**config.mk**
```make
export PLATFORM = asap7
export DESIGN_NAME = apb_master_arbiter_flat
export DESIGN_NICKNAME = d
export VERILOG_FILES = /design/src/rtl/apb_master_arbiter_if.sv /design/src/rtl/apb_master_arbiter.sv /design/src/flat_wrapper.sv
export SDC_FILE = /design/constraint.sdc
export NUM_CORES = 1
export LEC_CHECK = 0
export BUFFER_PORTS_ARGS = -buffer_cell BUFx2_ASAP7_75t_R
export CAP_MARGIN = 15
export CORE_UTILIZATION = 53
export CORNER = BC
export CTS_BUF_LIST = BUFx16f_ASAP7_75t_R
export CTS_CLUSTER_SIZE = 24
export DETAILED_ROUTE_END_ITERATION = 16
export GPL_TIMING_DRIVEN = 0
export MAX_ROUTING_LAYER = M5
export PLACE_DENSITY_LB_ADDON = 0.1
export SLEW_MARGIN = 10
export SYNTH_ARGS = -nofsm -noshare
export SYNTH_HDL_FRONTEND = slang
export SYNTH_SLANG_ARGS = --single-unit
export TNS_END_PERCENT = 100
```
**constraint.sdc**
```tcl
# times in ps, capacitances in fF
create_clock -name PCLK -period 240 [get_ports PCLK]
set_input_delay 12 -clock PCLK [delete_from_list [all_inputs] [get_ports PCLK]]
set_output_delay 12 -clock PCLK [all_outputs]
set_load 1 [all_outputs]
```
**src/rtl/apb_master_arbiter_if.sv**
```systemverilog
`default_nettype none
// ============================================================================
//  Module   : apb_master_arbiter_if
//  Brief    : Requester-side handshake and APB bus bundle for the two-port
//             APB master arbiter. The master modport is the arbiter's view.
//             The slave modport is the environment's view: the requesters
//             plus the APB completer.
//  Revision : 1.0  initial release
// ============================================================================
interface apb_master_arbiter_if #(
    parameter int ADDR_W = 4,
    parameter int DATA_W = 8
);
    // Requester side
    logic [1:0]          req_valid;
    logic [1:0]          req_write;
    logic [2*ADDR_W-1:0] req_addr;
    logic [2*DATA_W-1:0] req_wdata;
    logic [1:0]          req_accept;
    logic [1:0]          rsp_valid;
    logic [DATA_W-1:0]   rsp_rdata;
    logic                rsp_err;

    // APB side
    logic                PSEL;
    logic                PENABLE;
    logic                PWRITE;
    logic [ADDR_W-1:0]   PADDR;
    logic [DATA_W-1:0]   PWDATA;
    logic [DATA_W-1:0]   PRDATA;
    logic                PREADY;

    modport master (
        input  req_valid, req_write, req_addr, req_wdata, PRDATA, PREADY,
        output req_accept, rsp_valid, rsp_rdata, rsp_err,
               PSEL, PENABLE, PWRITE, PADDR, PWDATA
    );

    modport slave (
        output req_valid, req_write, req_addr, req_wdata, PRDATA, PREADY,
        input  req_accept, rsp_valid, rsp_rdata, rsp_err,
               PSEL, PENABLE, PWRITE, PADDR, PWDATA
    );
endinterface
`default_nettype wire

```
**src/rtl/apb_master_arbiter.sv**
```systemverilog
`default_nettype none
// ============================================================================
//  Module   : apb_master_arbiter
//  Brief    : Two-requester round-robin arbiter driving a single APB master
//             port (IDLE/SETUP/ACCESS), with an optional wait-state timeout
//             that aborts a stalled transfer and reports it as an error.
//  Revision : 1.0  initial release
// ============================================================================
module apb_master_arbiter #(
    parameter int ADDR_W  = 4,
    parameter int DATA_W  = 8,
    parameter int TIMEOUT = 15
) (
    input  logic                  PCLK,
    input  logic                  PRESETn,
    apb_master_arbiter_if.master  bus
);

    typedef enum logic [1:0] {
        IDLE   = 2'd0,
        SETUP  = 2'd1,
        ACCESS = 2'd2
    } state_t;

    // Timeout fires when the counter shows TIMEOUT-1 earlier low cycles and
    // the current ACCESS cycle also ends with PREADY low.
    localparam bit         c_timeout_en   = (TIMEOUT > 0);
    localparam logic [7:0] c_timeout_last = (TIMEOUT > 0) ? 8'(TIMEOUT - 1) : 8'd0;

    state_t              state_q,      state_d;
    logic                psel_q,       psel_d;
    logic                penable_q,    penable_d;
    logic                pwrite_q,     pwrite_d;
    logic [ADDR_W-1:0]   paddr_q,      paddr_d;
    logic [DATA_W-1:0]   pwdata_q,     pwdata_d;
    logic [1:0]          req_accept_q, req_accept_d;
    logic [1:0]          rsp_valid_q,  rsp_valid_d;
    logic [DATA_W-1:0]   rsp_rdata_q,  rsp_rdata_d;
    logic                rsp_err_q,    rsp_err_d;
    logic [7:0]          wait_cnt_q,   wait_cnt_d;
    logic                owner_q,      owner_d;
    logic                last_q,       last_d;

    logic                w_any_valid;
    logic                w_grant_idx;
    logic                w_arb_go;

    // Round-robin pick: on a conflict the requester not granted last wins,
    // otherwise whichever one is asking.
    always_comb begin
        w_any_valid = |bus.req_valid;
        if (&bus.req_valid) begin
            w_grant_idx = ~last_q;
        end else begin
            w_grant_idx = bus.req_valid[1];
        end
    end

    // Next-state and next-output computation for the whole transfer engine.
    always_comb begin
        state_d      = state_q;
        psel_d       = psel_q;
        penable_d    = penable_q;
        pwrite_d     = pwrite_q;
        paddr_d      = paddr_q;
        pwdata_d     = pwdata_q;
        req_accept_d = 2'b00;
        rsp_valid_d  = 2'b00;
        rsp_rdata_d  = rsp_rdata_q;
        rsp_err_d    = rsp_err_q;
        wait_cnt_d   = wait_cnt_q;
        owner_d      = owner_q;
        last_d       = last_q;
        w_arb_go     = 1'b0;

        case (state_q)
            IDLE: begin
                w_arb_go = w_any_valid;
            end

            SETUP: begin
                state_d    = ACCESS;
                penable_d  = 1'b1;
                wait_cnt_d = 8'd0;
            end

            ACCESS: begin
                if (bus.PREADY) begin
                    rsp_valid_d[owner_q] = 1'b1;
                    rsp_rdata_d          = pwrite_q ? '0 : bus.PRDATA;
                    rsp_err_d            = 1'b0;
                    if (w_any_valid) begin
                        w_arb_go = 1'b1;
                    end else begin
                        state_d   = IDLE;
                        psel_d    = 1'b0;
                        penable_d = 1'b0;
                    end
                end else if (c_timeout_en && (wait_cnt_q == c_timeout_last)) begin
                    // Abort: pending requests wait until IDLE re-arbitrates.
                    state_d              = IDLE;
                    psel_d               = 1'b0;
                    penable_d            = 1'b0;
                    rsp_valid_d[owner_q] = 1'b1;
                    rsp_rdata_d          = '0;
                    rsp_err_d            = 1'b1;
                end else if (wait_cnt_q != 8'hFF) begin
                    wait_cnt_d = wait_cnt_q + 8'd1;
                end
            end

            default: begin
                state_d   = IDLE;
                psel_d    = 1'b0;
                penable_d = 1'b0;
            end
        endcase

        // Grant: capture the winner's request and open a SETUP phase.
        if (w_arb_go) begin
            state_d                   = SETUP;
            psel_d                    = 1'b1;
            penable_d                 = 1'b0;
            pwrite_d                  = bus.req_write[w_grant_idx];
            paddr_d                   = w_grant_idx ? bus.req_addr[2*ADDR_W-1:ADDR_W]
                                                    : bus.req_addr[ADDR_W-1:0];
            pwdata_d                  = w_grant_idx ? bus.req_wdata[2*DATA_W-1:DATA_W]
                                                    : bus.req_wdata[DATA_W-1:0];
            req_accept_d[w_grant_idx] = 1'b1;
            owner_d                   = w_grant_idx;
            last_d                    = w_grant_idx;
        end
    end

    // State and registered outputs; reset leaves requester 0 first in line.
    always_ff @(posedge PCLK or negedge PRESETn) begin
        if (!PRESETn) begin
            state_q      <= IDLE;
            psel_q       <= 1'b0;
            penable_q    <= 1'b0;
            pwrite_q     <= 1'b0;
            paddr_q      <= '0;
            pwdata_q     <= '0;
            req_accept_q <= 2'b00;
            rsp_valid_q  <= 2'b00;
            rsp_rdata_q  <= '0;
            rsp_err_q    <= 1'b0;
            wait_cnt_q   <= 8'd0;
            owner_q      <= 1'b0;
            last_q       <= 1'b1;
        end else begin
            state_q      <= state_d;
            psel_q       <= psel_d;
            penable_q    <= penable_d;
            pwrite_q     <= pwrite_d;
            paddr_q      <= paddr_d;
            pwdata_q     <= pwdata_d;
            req_accept_q <= req_accept_d;
            rsp_valid_q  <= rsp_valid_d;
            rsp_rdata_q  <= rsp_rdata_d;
            rsp_err_q    <= rsp_err_d;
            wait_cnt_q   <= wait_cnt_d;
            owner_q      <= owner_d;
            last_q       <= last_d;
        end
    end

    assign bus.PSEL       = psel_q;
    assign bus.PENABLE    = penable_q;
    assign bus.PWRITE     = pwrite_q;
    assign bus.PADDR      = paddr_q;
    assign bus.PWDATA     = pwdata_q;
    assign bus.req_accept = req_accept_q;
    assign bus.rsp_valid  = rsp_valid_q;
    assign bus.rsp_rdata  = rsp_rdata_q;
    assign bus.rsp_err    = rsp_err_q;

endmodule
`default_nettype wire

```
**src/flat_wrapper.sv**
```systemverilog
// flat-port wrapper written by rule: the top's interface ports become plain ports
module apb_master_arbiter_flat 
#(
    parameter int ADDR_W  = 4,
    parameter int DATA_W  = 8,
    parameter int TIMEOUT = 15
)
  (PCLK, PRESETn, bus_req_valid, bus_req_write, bus_req_addr, bus_req_wdata, bus_PRDATA, bus_PREADY, bus_req_accept, bus_rsp_valid, bus_rsp_rdata, bus_rsp_err, bus_PSEL, bus_PENABLE, bus_PWRITE, bus_PADDR, bus_PWDATA);
  apb_master_arbiter_if #(.ADDR_W(ADDR_W), .DATA_W(DATA_W)) bus_i ();
  input  logic PCLK;
  input  logic PRESETn;
  input wire logic [$bits(bus_i.req_valid)-1:0] bus_req_valid;
  input wire logic [$bits(bus_i.req_write)-1:0] bus_req_write;
  input wire logic [$bits(bus_i.req_addr)-1:0] bus_req_addr;
  input wire logic [$bits(bus_i.req_wdata)-1:0] bus_req_wdata;
  input wire logic [$bits(bus_i.PRDATA)-1:0] bus_PRDATA;
  input wire logic [$bits(bus_i.PREADY)-1:0] bus_PREADY;
  output wire logic [$bits(bus_i.req_accept)-1:0] bus_req_accept;
  output wire logic [$bits(bus_i.rsp_valid)-1:0] bus_rsp_valid;
  output wire logic [$bits(bus_i.rsp_rdata)-1:0] bus_rsp_rdata;
  output wire logic [$bits(bus_i.rsp_err)-1:0] bus_rsp_err;
  output wire logic [$bits(bus_i.PSEL)-1:0] bus_PSEL;
  output wire logic [$bits(bus_i.PENABLE)-1:0] bus_PENABLE;
  output wire logic [$bits(bus_i.PWRITE)-1:0] bus_PWRITE;
  output wire logic [$bits(bus_i.PADDR)-1:0] bus_PADDR;
  output wire logic [$bits(bus_i.PWDATA)-1:0] bus_PWDATA;
  assign bus_i.req_valid = bus_req_valid;
  assign bus_i.req_write = bus_req_write;
  assign bus_i.req_addr = bus_req_addr;
  assign bus_i.req_wdata = bus_req_wdata;
  assign bus_i.PRDATA = bus_PRDATA;
  assign bus_i.PREADY = bus_PREADY;
  assign bus_req_accept = bus_i.req_accept;
  assign bus_rsp_valid = bus_i.rsp_valid;
  assign bus_rsp_rdata = bus_i.rsp_rdata;
  assign bus_rsp_err = bus_i.rsp_err;
  assign bus_PSEL = bus_i.PSEL;
  assign bus_PENABLE = bus_i.PENABLE;
  assign bus_PWRITE = bus_i.PWRITE;
  assign bus_PADDR = bus_i.PADDR;
  assign bus_PWDATA = bus_i.PWDATA;
  apb_master_arbiter #(.ADDR_W(ADDR_W), .DATA_W(DATA_W), .TIMEOUT(TIMEOUT)) u_core (.PCLK(PCLK), .PRESETn(PRESETn), .bus(bus_i));
endmodule
```
==> results of run 1 <==
-- cells by family (layout without fill, tap and decap cells) --
group                  after synthesis  in the layout  share of synthesized area
buffers and inverters               66            140                      0.116
other                                1             39                    0.00146
flip-flops                          39             39                      0.493
AO/OA/AOI/OAI                       56             56                      0.213
AND/OR/NAND/NOR                     54             54                      0.176
-- through the flow --
step | instances | worst slack, ps | instance area [sq um] | hold slack, ps
2_1_floorplan | 254 | 24.6 | 31.6 | -13.8
3_3_place_gp | 374 | 18.9 | 38.0 | 36.2
3_5_place_dp | 374 | 18.7 | 38.0 | 36.5
4_1_cts | 382 | 17.2 | 39.8 | 2.91
5_1_grt | 382 | 12.5 | 39.8 | 2.26
6_report | 382 | 16.1 | 39.8 | -1.44
-- flip-flops by register name, summed over array words and instances (netlist names) --
name,cells
u_core.bus.PWDATA,8
u_core.bus.rsp_rdata,8
u_core.wait_cnt_q,8
u_core.bus.PADDR,4
u_core.bus.req_accept,2
u_core.bus.rsp_valid,2
u_core.bus.PENABLE,1
u_core.bus.PSEL,1
u_core.bus.PWRITE,1
u_core.bus.rsp_err,1
u_core.last_q,1
u_core.owner_q,1
u_core.state_q,1
-- worst max-delay path, stage by stage (launching register included) --
cell and delay (ps):
DFFASRHQNx1_ASAP7_75t_R 41, BUFx6f_ASAP7_75t_R 18, OR4x2_ASAP7_75t_R 39, OR4x2_ASAP7_75t_R 37
OR2x2_ASAP7_75t_R 19, BUFx6f_ASAP7_75t_R 15, OA211x2_ASAP7_75t_R 29, OAI22x1_ASAP7_75t_R 9
-- metal layers --
layer / vias up / GRT usage
M7: - / -
M6: 0 / -
M5: 0 / 0.0393
M4: 42 / 0.0326
M3: 129 / 0.162
M2: 1194 / 0.169
M1: 882 / -
-- power by group through the flow --
stage	Combinational, uW	Clock (uW)	Sequential [uW]
3_5_place_dp	494	0	414
2_1_floorplan	359	0	408
5_1_grt	518	307	417
3_3_place_gp	489	0	414
4_1_cts	495	299	412
6_report	491	297	412
-- final cells by class --
| type | instances | area, sq um | area share |
|---|---|---|---|
| Clock buffer | 5 | 1.60 | 0.0403 |
| Buffer | 13 | 1.17 | 0.0293 |
| Tie cell | 39 | 1.71 | 0.0428 |
| Clock inverter | 3 | 0.190 | 0.00476 |
| Multi-Input combinational cell | 110 | 11.7 | 0.293 |
| Inverter | 53 | 2.32 | 0.0582 |
| Timing Repair Buffer | 66 | 4.81 | 0.121 |
| Sequential cell | 39 | 14.8 | 0.371 |
| Tap cell | 54 | 1.57 | 0.0395 |
-- cells in the mapped netlist --
cell type	instances	area share
AND2x2_ASAP7_75t_R	1	0.0029
AND3x1_ASAP7_75t_R	6	0.018
AND4x1_ASAP7_75t_R	10	0.034
AND4x2_ASAP7_75t_R	1	0.0039
AO21x1_ASAP7_75t_R	12	0.035
AOI21x1_ASAP7_75t_R	15	0.058
AOI22x1_ASAP7_75t_R	1	0.0049
BUFx2_ASAP7_75t_R	10	0.024
BUFx6f_ASAP7_75t_R	3	0.015
DFFASRHQNx1_ASAP7_75t_R	39	0.49
INVx1_ASAP7_75t_R	53	0.077
NAND2x1_ASAP7_75t_R	21	0.061
NAND3x2_ASAP7_75t_R	1	0.0097
NOR2x1_ASAP7_75t_R	2	0.0058
OA211x2_ASAP7_75t_R	15	0.058
OA21x2_ASAP7_75t_R	2	0.0068
OAI21x1_ASAP7_75t_R	4	0.016
OAI22x1_ASAP7_75t_R	7	0.034
OR2x2_ASAP7_75t_R	4	0.012
OR3x1_ASAP7_75t_R	3	0.0088
OR3x4_ASAP7_75t_R	2	0.0088
OR4x2_ASAP7_75t_R	3	0.012
TIEHIx1_ASAP7_75t_R	1	0.0015
-- worst min path at each step --
stage	from	to	slack, ps	cells after the start
2_1_floorplan	PRESETn	u_core.last_q	-14	0
3_3_place_gp	bus_PRDATA[7]	u_core.bus.rsp_rdata[7]	36	3
3_5_place_dp	bus_PRDATA[7]	u_core.bus.rsp_rdata[7]	36	3
4_1_cts	bus_PRDATA[7]	u_core.bus.rsp_rdata[7]	3	3
5_1_grt	bus_PRDATA[6]	u_core.bus.rsp_rdata[6]	2	3
6_report	PRESETn	u_core.bus.PWDATA[5]	-1	1
==> flow_metrics.tcl, run 1 <==
set metrics [dict create \
    syn_std_cell_area_sq_um 30.0 \
    power.static_leakage_uw 0.0191 \
    drive_gt1_frac 0.351 \
    timing.max_slew.rel_slack 0.592 \
    drt-vias-per-instance 5.88 \
    die-area_sq_um 90.6 \
    max_freq_mhz 4470 \
    clock_power_share 0.248 \
    top_signal_layer_used "M5" \
    maximum_number_of_pins_on_one_net_before_global_route_repair 40 \
    filler_cell_count 293 \
    worstPathRequired_ps 257 \
    cts_sinks 39 \
    timing.final.hold_violations 2 \
    hp-class "input pin to async pin" \
    place.detailed.hpwl_microns 426 \
    clock_tree_from_tritoncts "built" \
    worst-r2r-cell-count 7 \
    cp-end-kind "register" \
    critPathCapture "u_core.wait_cnt_q[1]" \
    num_io_pins 67 \
    postLayoutCoreUtil 0.733 \
    first_global_vias 2159 \
    detail_route.first_pass.iterations 3 \
    p_switching_uw 427 \
    layout.cells.most_common "BUFx2_ASAP7_75t_R" \
    placement.io_buffers 66 \
    drv_slew 0 \
    share_comb_of_total_power 0.409 \
    layout_worst_path_cycle_share 0.933 \
    worst_pin_slew_ps 131 \
    fin_tns_setup_ps 0 \
    timing.critical_path.fanout_max 8 \
    antennaDiodeCount 0 \
    cts_hold_buffers 0 \
    floorplan.initialDensity 0.552 \
    globalRoute.totalOverflow 0 \
    outcome "complete, but fails checks" \
    p_seq_frac 0.343 \
    m2Wirelength_microns 209 \
    placeableCoreArea_sq_um 54.3 \
    reg2reg_slack_ps 16 \
    height_of_the_die_microns 9.52 \
    ys_ff_latch 39 \
    route.antenna.remaining_nets 0 \
    cp-startpoint "u_core.wait_cnt_q[1]" \
    cts-htree-levels 2 \
    routed-wl-m4_microns 44 \
    ir_drop_v 0.00654 \
    yosysWarnings 1 \
    violated_checks "negative hold slack" \
    clockBufferDepth 2 \
    fin_nets 366 \
    worstSetupStartpointType "register" \
    setup_viol 0 \
    gpl.final_weighted_congestion 0.560 \
    drt_first_iter_violations 45 \
    wl_microns 563 \
    post_synth_inst_count 216 \
    post-route-drc-count 0 \
    routed_wire_length_per_instance_microns 1.47 \
    post-layout-total-power_uw 1200 \
    ys_types 23 \
    post_cts.resized_instances 0 \
    post_synth.cell_area_avg_sq_um 0.139 \
    grt_pass1_wl_microns 934 \
    fp-row-count 27 \
    post_cts_setup_repair_buffer_count 0 \
    worst_clock_skew_ps 2.04 \
    cp_data_arrival_time_ps 241 \
    path_class "register to register" \
    yosysSeqAreaShare 0.493 \
    grt_setup_unrepaired "no" \
    rr_endpoint "u_core.wait_cnt_q[1]" \
    netSwitchingFraction 0.356 \
    mostFrequentLayoutCells "BUFx2_ASAP7_75t_R, INVx1_ASAP7_75t_R, DFFASRHQNx1_ASAP7_75t_R, TIEHIx1_ASAP7_75t_R, NAND2x1_ASAP7_75t_R" \
    clock_latency_ps 32 \
    power.density_mw_per_mm2 30200 \
    time_the_final_worst_path_needs_with_i_o_delays_and_setup_ps 224 \
    clockRootBuffer "BUFx16f_ASAP7_75t_R" \
    routed-wl-m3_microns 272 \
    reg2reg_from "u_core.wait_cnt_q[1]" \
    cts_made_buffers 5 \
    area_delta_synth_final_pct 32.8 \
    floorplan.die.width_microns 9.52 \
    clock_transition_at_path_regs_ps 9 \
    groute.usage.overall 0.107 \
    timing.hold.ws_ps -1.44 \
    dr_total_vias 2247 \
    maxCapViolCount 0 \
    internal-power_uw 774 \
]
Note: power is estimated with default switching activity, not from simulation.
==> run 2, diff against run 1 <==
- BUFFER_PORTS_ARGS: -buffer_cell BUFx2_ASAP7_75t_R -> default
- CORE_UTILIZATION: 53 -> 60
- DONT_BUFFER_PORTS: default -> 1
==> run 2 against run 1 <==
  * The flow still finishes with violations (negative hold slack)
  * Die area is 9.3% lower
  * Global-route usage is 1.5 points higher
  * Critical path depth stayed put
  * Count of clock-buffer cells in the layout stayed put
  * Flip-flop and latch count stayed put
  * Routed wire length is 4.1% higher
  * First-iteration DRC count is 2.2% lower
  * Register-to-register slack hardly changed
  * Fmax is 0.47% lower
  * Sequential power hardly changed
  * Power is 4.3% lower
  * Critical endpoint unchanged
==> flow_metrics.tcl, run 2 (synthesized netlist as in run 1, its figures left out) <==
set metrics [dict create \
    violated_checks "negative hold slack" \
    fp-row-count 25 \
    power.density_mw_per_mm2 30500 \
    clock_transition_at_path_regs_ps 8 \
    share_comb_of_total_power 0.383 \
    height_of_the_die_microns 9.07 \
    cp-end-kind "register" \
    critPathMaxStageDelay_ps 42 \
    die-area_sq_um 82.2 \
    time_the_final_worst_path_needs_with_i_o_delays_and_setup_ps 225 \
    routed_wire_length_per_instance_microns 1.67 \
    route.antenna.remaining_nets 0 \
    outcome "complete, but fails checks" \
    power.static_leakage_uw 0.0178 \
    place.detailed.hpwl_microns 406 \
    grt_pass1_wl_microns 939 \
    wl_microns 586 \
    dr_total_vias 2188 \
    timing.final.hold_violations 1 \
    fin_tns_setup_ps 0 \
    timing.max_slew.rel_slack 0.601 \
    cp_data_arrival_time_ps 242 \
    reg2reg_from "u_core.wait_cnt_q[1]" \
    hp-class "input pin to async pin" \
    placeableCoreArea_sq_um 47.4 \
    clockBufferDepth 2 \
    worst_pin_slew_ps 128 \
    clock_power_share 0.259 \
    cts_sinks 39 \
    floorplan.die.width_microns 9.07 \
    gpl.final_weighted_congestion 0.564 \
    critPathBufInv 2 \
    final_critical_path_setup_slack_ps 15.0 \
    mostFrequentLayoutCells "INVx1_ASAP7_75t_R, BUFx2_ASAP7_75t_R, DFFASRHQNx1_ASAP7_75t_R, TIEHIx1_ASAP7_75t_R, NAND2x1_ASAP7_75t_R" \
    filler_cell_count 231 \
    setup_viol 0 \
    cts-htree-levels 2 \
    placement.io_buffers 0 \
    detail_route.first_pass.iterations 4 \
    area_delta_synth_final_pct 25.6 \
    grt_setup_unrepaired "no" \
    max_freq_mhz 4440 \
    floorplan.initialDensity 0.633 \
    worstSetupStartpointType "register" \
    worst_path_dominant_cell_family "simple AND/OR/NAND/NOR gates" \
    pre_cts_ws_ps 18.6 \
    rr_endpoint "u_core.wait_cnt_q[1]" \
    globalRoute.totalOverflow 0 \
    netSwitchingFraction 0.363 \
    post_cts.resized_instances 0 \
    layout.cells.most_common "INVx1_ASAP7_75t_R" \
    p_seq_frac 0.358 \
    maximum_number_of_pins_on_one_net_before_global_route_repair 40 \
    drive_gt1_frac 0.290 \
    clock_latency_ps 31 \
    antennaDiodeCount 0 \
    clock_tree_from_tritoncts "built" \
    worstPathRequired_ps 257 \
    worst-r2r-cell-count 7 \
    fin_nets 338 \
    crit_path_top_delay_cell "DFFASRHQNx1_ASAP7_75t_R" \
    drv_slew 0 \
    p_switching_uw 417 \
    cp_cell_sequence "BUFx6f -> OR4x2 -> OR4x2 -> OR2x2 -> BUFx6f -> OA211x2 -> OAI22x1" \
    layout_worst_path_cycle_share 0.938 \
    internal-power_uw 731 \
    timing.hold.ws_ps -0.0541 \
    post-route-drc-count 0 \
    cts_made_buffers 5 \
    num_io_pins 67 \
    drt-vias-per-instance 6.25 \
    reg2reg_slack_ps 15 \
    first_global_vias 2143 \
    groute.usage.overall 0.122 \
    worst_clock_skew_ps 1.88 \
    path_class "register to register" \
    timing.critical_path.fanout_max 8 \
    ir_drop_v 0.00850 \
    maxCapViolCount 0 \
    clockRootBuffer "BUFx16f_ASAP7_75t_R" \
    drt_first_iter_violations 44 \
]
-- run 2: cell count changes in the layout (fill, tap and decap cells not counted) --
cell / before / now
INVx2_ASAP7_75t_R: 0 / 1
INVx4_ASAP7_75t_R: 0 / 1
BUFx2_ASAP7_75t_R: 76 / 48
INVx3_ASAP7_75t_R: 2 / 0
-- run 2: final cells by class --
class,instances,area (sq um),area share
Sequential cell,39,14.8,0.393
Multi-Input combinational cell,110,11.7,0.310
Timing Repair Buffer,38,2.77,0.0736
Inverter,53,2.32,0.0616
Tie cell,39,1.71,0.0453
Clock buffer,5,1.60,0.0426
Tap cell,50,1.46,0.0387
Buffer,13,1.17,0.0310
Clock inverter,3,0.190,0.00503
-- run 2: how the worst max path moves through the flow --
stage / start / to / depth (start not counted)
final: u_core.wait_cnt_q[1] / u_core.wait_cnt_q[1] / 7
after floorplan: u_core.wait_cnt_q[1] / u_core.wait_cnt_q[1] / 7
after global placement: u_core.wait_cnt_q[1] / u_core.wait_cnt_q[1] / 7
after detailed placement: u_core.wait_cnt_q[1] / u_core.wait_cnt_q[1] / 7
after CTS: u_core.wait_cnt_q[1] / u_core.wait_cnt_q[1] / 7
after global routing: u_core.wait_cnt_q[1] / u_core.wait_cnt_q[1] / 7
-- run 2: layer usage --
layer | up-vias | global-route usage | wire length, microns
M7 | - | - | 0
M6 | 0 | - | 0
M5 | 0 | 0.0547 | 59
M4 | 49 | 0.0403 | 63
M3 | 146 | 0.182 | 273
M2 | 1168 | 0.185 | 189
M1 | 825 | - | -
-- run 2: per-stage QoR --
| step | power, uW | hold WS (ps) | instance area [sq um] | utilization | instances |
|---|---|---|---|---|---|
| floorplan | 767 | -13.8 | 31.6 | - | 254 |
| global placement | 805 | -4.26 | 33.1 | 0.698 | 304 |
| detailed placement | 813 | -6.17 | 33.1 | 0.698 | 304 |
| CTS | 1150 | 3.41 | 37.7 | 0.795 | 350 |
| global route | 1180 | 3.56 | 37.7 | 0.795 | 350 |
| finish | 1150 | -0.0541 | 37.7 | 0.795 | 350 |
-- run 2: worst register-to-register path, stage by stage, from the launching register on --
cell and delay [ps]:
DFFASRHQNx1_ASAP7_75t_R 42, BUFx6f_ASAP7_75t_R 18, OR4x2_ASAP7_75t_R 40, OR4x2_ASAP7_75t_R 37, OR2x2_ASAP7_75t_R 20, BUFx6f_ASAP7_75t_R 16
OA211x2_ASAP7_75t_R 30, OAI22x1_ASAP7_75t_R 9
-- run 2: power by group through the flow --
stage | Combinational (uW) | Clock, uW | Sequential [uW]
global route | 463 | 304 | 416
CTS | 440 | 298 | 412
finish | 440 | 297 | 411
floorplan | 359 | 0 | 408
global placement | 392 | 0 | 413
detailed placement | 398 | 0 | 415
-- run 2: what timing repair did --
action | CTS | global route
setup endpoints to repair | 0 | 0
hold buffers | 38 | 0
endpoints found under the hold margin | 61 | 0
setup buffers | 0 | 0
==> run 3, diff against run 2 <==
- ABC_AREA: default -> 1
- RECOVER_POWER: default -> 50
==> run 3 against run 2 <==
  * The run now ends clean
  * Combinational power increased by 31%
  * Sequential power increased by 5.8%
  * First-iteration DRC count decreased by 2.3%
  * Synthesized cell count increased by 14%
  * Hold slack improved by 1.1 ps
  * Flip-flop and latch count unchanged
  * Clock power increased by 1%
  * Clock skew increased by 0.36 ps
  * Die area increased by 9.0%
  * Synthesized area increased by 12%
  * Utilization increased by 0.44 points
  * Fmax decreased by 1.3%
==> flow_metrics.tcl, run 3 <==
set metrics [dict create \
    netSwitchingFraction 0.401 \
    maximum_number_of_pins_on_one_net_before_global_route_repair 40 \
    fin_nets 393 \
    worst-r2r-cell-count 9 \
    drive_gt1_frac 0.285 \
    routed-wl-m3_microns 323 \
    postLayoutCoreUtil 0.799 \
    detail_route.first_pass.iterations 4 \
    globalRoute.totalOverflow 0 \
    clock_tree_from_tritoncts "built" \
    grt_pass1_wl_microns 1080 \
    drv_slew 0 \
    num_io_pins 67 \
    power.density_mw_per_mm2 30500 \
    syn_std_cell_area_sq_um 33.5 \
    timing.critical_path.fanout_max 10 \
    post_synth.cell_area_avg_sq_um 0.136 \
    worst_pin_slew_ps 136 \
    final_critical_path_setup_slack_ps 12.0 \
    worst_clock_skew_ps 2.23 \
    clock_transition_at_path_regs_ps 9 \
    cts_sinks 39 \
    timing.max_slew.rel_slack 0.576 \
    maxCapViolCount 0 \
    clock_power_share 0.229 \
    antennaDiodeCount 0 \
    placeableCoreArea_sq_um 53.9 \
    ys_top_cells_by_count "INVx1_ASAP7_75t_R, DFFASRHQNx1_ASAP7_75t_R, NAND2x1_ASAP7_75t_R, NOR2x1_ASAP7_75t_R, AOI21x1_ASAP7_75t_R" \
    worstSetupStartpointType "register" \
    first_global_vias 2345 \
    time_the_final_worst_path_needs_with_i_o_delays_and_setup_ps 228 \
    height_of_the_die_microns 9.47 \
    critPathBufInv 4 \
    yosysSeqAreaShare 0.442 \
    synth_async_reset_ratio 1.00 \
    synth.largest_area_cell "DFFASRHQNx1_ASAP7_75t_R" \
    synthMostInstantiatedCell "INVx1_ASAP7_75t_R" \
    drt_first_iter_violations 43 \
    internal-power_uw 786 \
    die-area_sq_um 89.7 \
    cp_data_arrival_time_ps 246 \
    place.detailed.hpwl_microns 424 \
    p_switching_uw 527 \
    ir_drop_v 0.00790 \
    max_freq_mhz 4390 \
    dominantRegCellSynth "DFFASRHQNx1_ASAP7_75t_R" \
    outcome "completed" \
    fin_tns_setup_ps 0 \
    drt-vias-per-instance 5.96 \
    fp-row-count 27 \
    path_class "register to register" \
    ys_types 22 \
    p_seq_frac 0.331 \
    post_cts.resized_instances 0 \
    m2Wirelength_microns 215 \
    gpl.final_weighted_congestion 0.579 \
    ys_ff_latch 39 \
    clockBufferDepth 2 \
    route.antenna.remaining_nets 0 \
    cp_cell_sequence "OAI21x1 -> AOI21x1 -> INVx2 -> NOR2x2 -> BUFx12f -> NAND2x2 -> BUFx2 -> NAND2x2 -> BUFx2" \
    floorplan.initialDensity 0.621 \
    worstPathRequired_ps 258 \
    setup_viol 0 \
    timing.final.hold_violations 0 \
    path_depth 9 \
    area_delta_synth_final_pct 28.7 \
    share_comb_of_total_power 0.440 \
    rr_endpoint "u_core.bus.PADDR[3]" \
    cts-htree-levels 2 \
    layout.cells.most_common "BUFx2_ASAP7_75t_R" \
    reg2reg_from "u_core.state_q[0]" \
    reg2reg_slack_ps 12 \
    critPathCapture "u_core.bus.PADDR[3]" \
    placement.io_buffers 0 \
    grt_setup_unrepaired "no" \
    critPathMaxStageDelay_ps 53 \
    routed-wl-m4_microns 82 \
    power.static_leakage_uw 0.0211 \
    groute.usage.overall 0.126 \
    synthDominantCellAreaShare 0.442 \
    mostFrequentLayoutCells "BUFx2_ASAP7_75t_R, INVx1_ASAP7_75t_R, NAND2x1_ASAP7_75t_R, DFFASRHQNx1_ASAP7_75t_R, TIEHIx1_ASAP7_75t_R" \
    cp-startpoint "u_core.state_q[0]" \
    cp-end-kind "register" \
    worst_path_dominant_cell_family "buffers and inverters" \
    dr_total_vias 2439 \
    crit_path_top_delay_cell "DFFASRHQNx1_ASAP7_75t_R" \
    wl_microns 657 \
    pre_cts_ws_ps 39.3 \
    synth_area_leaders "DFFASRHQNx1_ASAP7_75t_R, NAND2x1_ASAP7_75t_R, NOR2x1_ASAP7_75t_R, AOI21x1_ASAP7_75t_R, NAND2x2_ASAP7_75t_R" \
    routed_wire_length_per_instance_microns 1.61 \
    yosysWarnings 1 \
    layout_worst_path_cycle_share 0.950 \
    clock_latency_ps 32 \
    post-route-drc-count 0 \
    hp-class "input pin to async pin" \
    cts_made_buffers 5 \
    clockRootBuffer "BUFx16f_ASAP7_75t_R" \
    floorplan.die.width_microns 9.47 \
    post_synth_inst_count 246 \
]
==> run 3: cell types whose count changed in the layout (fill, tap and decap cells not counted), moves of 8 or more <==
cell | before | now
OAI21x1_ASAP7_75t_R | 4 | 14
BUFx2_ASAP7_75t_R | 48 | 67
OA211x2_ASAP7_75t_R | 15 | 0
INVx1_ASAP7_75t_R | 54 | 46
NAND2x1_ASAP7_75t_R | 21 | 39
NAND2x2_ASAP7_75t_R | 0 | 15
NOR2x1_ASAP7_75t_R | 2 | 29
==> run 3: repair_timing <==
item	in CTS	in global routing
hold endpoints to repair	61	0
setup buffers	0	0
hold buffers	63	0
==> run 3: worst min path at each step <==
stage | endpoint | slack [ps] | depth (start not counted)
global route | u_core.bus.rsp_rdata[2] | 3 | 3
floorplan | u_core.last_q | -14 | 0
CTS | u_core.bus.rsp_rdata[7] | 4 | 3
global placement | u_core.bus.PWDATA[2] | -4 | 0
detailed placement | u_core.bus.PWDATA[2] | -4 | 0
finish | u_core.bus.PADDR[2] | 1 | 1
==> run 3: routing by layer <==
layer  vias to the layer above  share of wire  global-route usage
M7                           -              0                   -
M5                           0          0.055              0.0333
M1                         927              -                   -
M6                           0              0                   -
M2                        1274           0.33               0.200
M4                          45           0.12              0.0435
M3                         193           0.49               0.198
==> run 3: power by group through the flow <==
stage / sequential [uW] / combinational (uW) / clock, uW
after global placement: 436 / 472 / 0
after CTS: 434 / 573 / 302
after detailed placement: 437 / 477 / 0
after floorplan: 430 / 435 / 0
final: 435 / 578 / 301
after global routing: 440 / 608 / 310
==> run 3: cells by family after synthesis <==
logic type	synth area share
buffers and inverters	0.0915
AO/OA/AOI/OAI	0.150
AND/OR/NAND/NOR	0.316
other	0.00131
flip-flops	0.442
==> run 3: final cells by class <==
class	instances	area [sq um]
clock buffer	5	1.60
multi-input combinational	150	15.6
tie	39	1.71
inverter	48	2.16
sequential	39	14.8
clock inverter	3	0.190
fill	235	10.8
timing repair buffer	63	4.59
buffer	8	0.904
tap	54	1.57
==> run 3: through the flow <==
stage / cell area, sq um / std cells / hold slack [ps] / total power (uW)
global placement: 36.7 / 338 / -4.19 / 909
CTS: 43.1 / 409 / 3.59 / 1310
global route: 43.1 / 409 / 2.78 / 1360
detailed placement: 36.7 / 338 / -4.30 / 914
finish: 43.1 / 409 / 1.03 / 1310
floorplan: 35.1 / 284 / -13.8 / 865
